File: src/rtl/multi_sync_debounce.sv
// Multi-channel synchronizer and debouncer with per-channel edge pulses.
// Define SYNC_DEBOUNCE_EN to enable the debounce counters; without it the level follows sync directly.
module multi_sync_debounce #(
  parameter int WIDTH     = 4,
  parameter int STAGES    = 2,
  parameter int DB_CYCLES = 16
) (
  input  logic             clk,
  input  logic             rst,
  input  logic [WIDTH-1:0] in_async,
  output logic [WIDTH-1:0] out_level,
  output logic [WIDTH-1:0] out_rise,
  output logic [WIDTH-1:0] out_fall,
  output logic             any_change
);

  logic [STAGES-1:0] chain [WIDTH];
  logic [WIDTH-1:0]  sync;
  logic [WIDTH-1:0]  accept;

  // The last flop of each chain is the only one safe to use downstream.
  always_comb begin
    sync = '0;
    for (int i = 0; i < WIDTH; i++) begin
      sync[i] = chain[i][STAGES-1];
    end
  end

  always_ff @(posedge clk or negedge rst) begin
    if (!rst) begin
      for (int i = 0; i < WIDTH; i++) begin
        chain[i] <= '0;
      end
    end else begin
      for (int i = 0; i < WIDTH; i++) begin
        chain[i] <= {chain[i][STAGES-2:0], in_async[i]};
      end
    end
  end

`ifdef SYNC_DEBOUNCE_EN
  localparam int CW = $clog2(DB_CYCLES + 1);
  localparam logic [CW-1:0] LAST = CW'(DB_CYCLES - 1);

  logic [CW-1:0] cnt      [WIDTH];
  logic [CW-1:0] cnt_next [WIDTH];

  // A channel is accepted on the edge where its mismatch has lasted DB_CYCLES clocks.
  always_comb begin
    accept = '0;
    for (int i = 0; i < WIDTH; i++) begin
      cnt_next[i] = cnt[i];
      if (sync[i] == out_level[i]) begin
        cnt_next[i] = '0;
      end else if (cnt[i] == LAST) begin
        accept[i]   = 1'b1;
        cnt_next[i] = '0;
      end else begin
        cnt_next[i] = cnt[i] + CW'(1);
      end
    end
  end

  always_ff @(posedge clk or negedge rst) begin
    if (!rst) begin
      for (int i = 0; i < WIDTH; i++) begin
        cnt[i] <= '0;
      end
    end else begin
      for (int i = 0; i < WIDTH; i++) begin
        cnt[i] <= cnt_next[i];
      end
    end
  end
`else
  assign accept = sync ^ out_level;
`endif

  // Pulses are registered on the same edge as the level so they line up with it.
  always_ff @(posedge clk or negedge rst) begin
    if (!rst) begin
      out_level  <= '0;
      out_rise   <= '0;
      out_fall   <= '0;
      any_change <= 1'b0;
    end else begin
      out_level  <= out_level ^ accept;
      out_rise   <= accept & sync;
      out_fall   <= accept & ~sync;
      any_change <= |accept;
    end
  end

endmodule

File: config.mk
export PLATFORM = asap7
export DESIGN_NAME = multi_sync_debounce
export DESIGN_NICKNAME = d
export VERILOG_FILES = /design/src/rtl/multi_sync_debounce.sv
export SDC_FILE = /design/constraint.sdc
export NUM_CORES = 1
export LEC_CHECK = 0
export BUFFER_PORTS_ARGS = -buffer_cell BUFx3_ASAP7_75t_R
export CAP_MARGIN = 10
export CORE_MARGIN = 1
export CORE_UTILIZATION = 46
export CORNER = TC
export DETAILED_ROUTE_END_ITERATION = 10
export GPL_TIMING_DRIVEN = 0
export PLACE_DENSITY = 0.74
export SLEW_MARGIN = 10
export SYNTH_ARGS = -nofsm -noshare
export SYNTH_HDL_FRONTEND = slang
export SYNTH_SLANG_ARGS = --single-unit
File: constraint.sdc
# times in ps, capacitances in fF
create_clock -name clk -period 140 [get_ports clk]
set_input_delay 14 -clock clk [delete_from_list [all_inputs] [get_ports clk]]
set_output_delay 14 -clock clk [all_outputs]
set_load 5 [all_outputs]
==> run_results.csv, run 1 <==
group,metric,value,unit
pwr,ir_drop,0.006406,V
run_status,violations,"setup timing",
synthesis,synth_compound_area_frac,0,
sta,slew_headroom,0.7333,
synthesis,syn_area,10.37,sq um
placement,place.port_buffers,18,
finish,final_util,0.7160,
global_routing,grt_pass1_vias,580,
sta,skew,3.661,ps
synthesis,synth_cell_type_count,6,
route,post_drt_via_cell_ratio,4.000,
synthesis,synth_adder_area_share,0,
synthesis,synthSimpleGateAreaFrac,0.07736,
setup_path,worstRegToRegCells,3,
finish,nets,121,
finish,diodes,0,
sta,period_needed,175.2,ps
finish,syn_to_final_growth,48.95,%
sta,fin_ws,-35.19,ps
route,via_count,592,
global_routing,grt_max_degree,22,
clock_network,ctsHtreeMaxLevel,1,
global_routing,grt_pass1_wl,221,microns
run,cap_violations,0,
placement,dp_hpwl,92,microns
sta,fmax,5708,MHz
route,drc,0,
synthesis,synth_comb_area_leader,"buffers and inverters",
finish,final_layout_size_suffix_gt1_frac,0.4561,
route,avgRoutedWirePerCell,0.8311,microns
setup_path,path_class,"reg2out",
synthesis,synth-xor-area-share,0.06188,
setup_path,crit_path_top_delay_cell,"DFFASRHQNx1",
clock_network,cts.sinks,21,
finish,fin_area,15.44,sq um
finish,num-fill-cells,124,
clock_network,clock_latency,46,ps
synthesis,syn_inst,56,
placement,place_ws,-2.606,ps
placement,place_area,13.84,sq um
run_status,run_status,"finished with violations",
sta,worstMarginPinSlew,85.36,ps
setup_path,cp.arrival,161,ps
sta,finalHoldViolations,0,
floorplanning,core-area,21.56,sq um
clock_network,path_clk_slew,33,ps
sta,rsz0062_at_grt,"yes",
global_routing,globalRouteOverflowTotal,0,
setup_path,endpoint_kind,"output pin",
pwr,p_leak,0.009355,uW
clock_network,cts_tree,"built",
setup_path,worstPathRequired,126,ps
global_routing,grt_util_all_layers,0.04047,
setup_path,max_stage_delay,72,ps
route,drt_iter0_drc,9,
setup_path,start_kind,"flip-flop",
floorplanning,initial_core_util,0.4807,
synthesis,synth_warnings,1,
sta,finalSetupTns,-274.4,ps
floorplanning,io_pins,19,
clock_network,cts_buffers,3,
pwr,p_per_area,18030,nW/um^2
setup_path,crit_fanout,3,
floorplanning,die_h,6.747,microns
sta,drv_slew,0,
clock_network,clockBufferDepth,2,
floorplanning,die_w,6.747,microns
synthesis,yosysSeqAreaShare,0.7679,
floorplanning,core.rowCount,17,
floorplanning,dieArea,45.52,sq um
sta,setup_violations,14,
finish,final_cell_mix,"21 x DFFASRHQNx1, 21 x TIEHIx1, 19 x INVx1",
synthesis,synth_area_per_cell,0.1851,sq um
route,antenna_left,0,
synthesis,ys_ff_latch,21,
hold_path,worstHoldPathType,"in2async",
clock_network,root_buffer,"BUFx2",
sta,finalCritPeriodShare,1.251,
route,wl,123,microns
route,dr.pass1.iters,2,
setup_path,crit_chain,"INVx1 -> BUFx3",
placement,gp_congestion,0.4761,
[per-stage QoR]
stage | power (uW) | hold slack (ps) | cells
final | 278.4 | 2.087 | 148
after CTS | 279.7 | 3.139 | 148
after detailed placement | 195.0 | 18.10 | 128
after global routing | 288.2 | 2.111 | 148
after floorplan | 178.3 | -7.163 | 76
after global placement | 194.1 | 18.03 | 128
[synthesized netlist by cell type, drive strengths merged]
cell / number / area share
AND2: 8 / 0.068
DFFASRHQN: 21 / 0.77
INV: 21 / 0.089
OR4: 1 / 0.0098
TIEHI: 1 / 0.0042
XOR2: 4 / 0.062
[critical path: cells and delay by family, from the launching register on]
kind | cells | cell delay, ps
flip-flops | 1 | 72
buffers and inverters | 2 | 43
[registers in the layout, indices dropped and copies added, names as in the netlist]
signal / count
out_rise: 4
chain: 8
any_change: 1
out_fall: 4
out_level: 4
[cells by family after synthesis]
group / Yosys count
XOR/XNOR: 4
buffers and inverters: 21
flip-flops: 21
other: 1
AND/OR/NAND/NOR: 9
[where the power goes]
group	switching [uW]	leakage (uW)	internal [uW]	total, uW
clock network	50.0	0.000273	29.2	79.2
logic	27.2	0.00542	25.2	52.4
registers	4.66	0.00366	142	147
total	81.8	0.00936	197	278
[final cells by class]
| cell class | count | area (sq um) | area share |
|---|---|---|---|
| tie | 21 | 0.9185 | 0.05949 |
| sequential | 21 | 7.961 | 0.5156 |
| tap | 34 | 0.9914 | 0.06421 |
| inverter | 21 | 0.9477 | 0.06138 |
| clock buffer | 4 | 0.2916 | 0.01889 |
| multi-input combinational | 13 | 1.443 | 0.09348 |
| timing repair buffer | 34 | 2.887 | 0.1870 |
[repair_timing]
action	4_1_cts	5_1_grt
setup buffers	2	0
gates cloned	0	0
setup endpoints to repair	14	14
hold buffers	14	0
hold endpoints to repair	25	0
gates resized for setup	4	0
[per-layer routing]
layer	GRT usage	wire, microns	up-vias
M1	-	-	242
M2	0.06091	33	312
M6	0	0	0
M7	0	0	-
M3	0.08718	66	26
M4	0.02887	18	12
M5	0.02266	4	0
[path summary, 6_finish.rpt]
path / end / slack, ps / from
worst max-delay path: out_level[0] / -35 / out_level[0]
worst min-delay path: chain[2] / 2 / rst
worst max register to register: any_change / -16 / out_level[2]
worst min register to register: chain[7] / 45 / chain[6]
max in group asynchronous: out_fall[3] / 113 / rst
min in group clk: chain[0] / 12 / in_async[3]
(Power assumes the default switching activity.)
==> inputs of run 2 (changes only) <==
Settings changed: CORE_ASPECT_RATIO from default to 1.1, CTS_CLUSTER_DIAMETER from default to 20, MAX_ROUTING_LAYER from default to M5.
==> run 2 against run 1 <==
Critical path depth is the same. Largest power group unchanged. Combinational power grew 2%. The run still ends with setup timing unresolved. Non-clock buffer count grew 1.
==> run_results.csv, run 2 (synthesized netlist as in run 1, its figures left out) <==
group,metric,value,unit
setup_path,r2r-start,"out_level[1]",
global_routing,globalRouteOverflowTotal,0,
setup_path,endpoint_kind,"output pin",
floorplanning,die_w,6.526,microns
floorplanning,dieArea,45.55,sq um
clock_network,clockBufferDepth,2,
route,drc,0,
route,avgRoutedWirePerCell,0.8808,microns
global_routing,grt_use_m4,0.02434,
finish,largest-register,"chain",
clock_network,cts_tree,"built",
clock_network,root_buffer,"BUFx2",
sta,drv_slew,0,
clock_network,clock_latency,47,ps
setup_path,cp.arrival,163,ps
finish,diodes,0,
sta,worstMarginPinSlew,86.34,ps
hold_path,worstHoldPathType,"in2async",
clock_network,cts_buffers,3,
global_routing,busiest_layer,"M3",
route,via_count,587,
finish,nets,122,
setup_path,worstRegToRegCells,3,
setup_path,start_kind,"flip-flop",
clock_network,cts.sinks,21,
pwr,ir_drop,0.006314,V
floorplanning,initial_core_util,0.4759,
route,antenna_left,0,
placement,gp_congestion,0.4987,
sta,finalCritPeriodShare,1.268,
finish,final_cell_mix,"21 x DFFASRHQNx1, 21 x TIEHIx1, 19 x INVx1, 19 x BUFx3, 17 x BUFx2",
placement,dp.cells,130,
run_status,run_status,"finished with violations",
finish,final_layout_size_suffix_gt1_frac,0.4609,
floorplanning,core-area,21.78,sq um
placement,dp_hpwl,92.20,microns
sta,setup_violations,14,
sta,fmax,5635,MHz
setup_path,crit_fanout,3,
pwr,p_leak,0.009696,uW
global_routing,grt_pass1_vias,613,
floorplanning,die_h,6.979,microns
sta,rsz0062_at_grt,"yes",
run,cap_violations,0,
run_status,violations,"setup timing",
sta,slew_headroom,0.7302,
sta,finalHoldViolations,0,
sta,skew,3.789,ps
sta,period_needed,177.5,ps
clock_network,ctsHtreeMaxLevel,1,
finish,syn_to_final_growth,51.62,%
sta,finalSetupTns,-297.0,ps
route,drt_iter0_drc,10,
finish,largest_reg_flops,8,
route,dr.pass1.iters,3,
placement,place.port_buffers,18,
global_routing,use_m3,0.09053,
floorplanning,io_pins,19,
route,wl,133,microns
finish,final_cells,151,
global_routing,grt_max_degree,22,
finish,final_util,0.7216,
sta,fin_ws,-37.47,ps
pwr,p_per_area,19420,nW/um^2
route,post_drt_via_cell_ratio,3.887,
floorplanning,core.rowCount,18,
setup_path,ff2ff_setup_slack,-20,ps
global_routing,grt_pass1_wl,231,microns
setup_path,worstPathRequired,126,ps
clock_network,path_clk_slew,35,ps
sta,fin_hold_ws,1.671,ps
setup_path,path_class,"reg2out",
global_routing,grt_util_all_layers,0.05347,
setup_path,rr_endpoint,"any_change",
global_routing,grtUsagem2,0.05682,
==> run 2: area by class of cell <==
class,instances,area (sq um)
Clock buffer,4,0.4228
Multi-Input combinational cell,13,1.443
Sequential cell,21,7.961
Timing Repair Buffer,35,2.974
Fill cell,123,6.065
Tap cell,36,1.050
Tie cell,21,0.9185
Inverter,21,0.9477
==> run 2: how the worst max path moves through the flow <==
stage	start	end	slack (ps)	depth (start not counted)
6_report	out_level[2]	out_level[2]	-37	2
5_1_grt	out_level[2]	out_level[2]	-45	2
4_1_cts	out_level[2]	out_level[2]	-38	2
3_5_place_dp	out_level[1]	any_change	-5	2
3_3_place_gp	out_level[1]	any_change	-2	2
2_1_floorplan	out_level[0]	out_fall[0]	-1	2
==> run 2: worst max-delay path: stages, from the launching register on <==
cell         delay (ps)
DFFASRHQNx1          72
INVx1                18
BUFx3                26
==> run 2: routing by layer <==
layer	vias to the layer above	routed length [microns]
M1	244	-
M6	0	0
M5	0	7
M7	-	0
M4	10	14
M2	307	40
M3	26	71
==> run 2: repair_timing <==
item,in CTS,in global routing
resized for setup,4,0
cloned,0,0
endpoints found under the setup margin,14,14
endpoints found under the hold margin,25,0
hold buffers,14,0
pin swaps,1,0
setup buffers,3,0
==> run 2: per-stage QoR <==
stage | total power (uW) | setup WS (ps) | instance area (sq um)
2_1_floorplan | 178.3 | -1.191 | 11.27
3_3_place_gp | 194.1 | -1.692 | 13.89
3_5_place_dp | 195.0 | -4.908 | 13.89
4_1_cts | 305.4 | -38.34 | 15.72
5_1_grt | 312.0 | -44.73 | 15.72
6_report | 305.2 | -37.47 | 15.72
==> run 2: report_power, final <==
group / internal, uW / leakage (uW) / switching (uW) / total (uW)
registers: 142 / 0.00366 / 4.48 / 147
clock network: 52.0 / 0.000512 / 53.2 / 105
logic: 25.7 / 0.00552 / 27.7 / 53.5
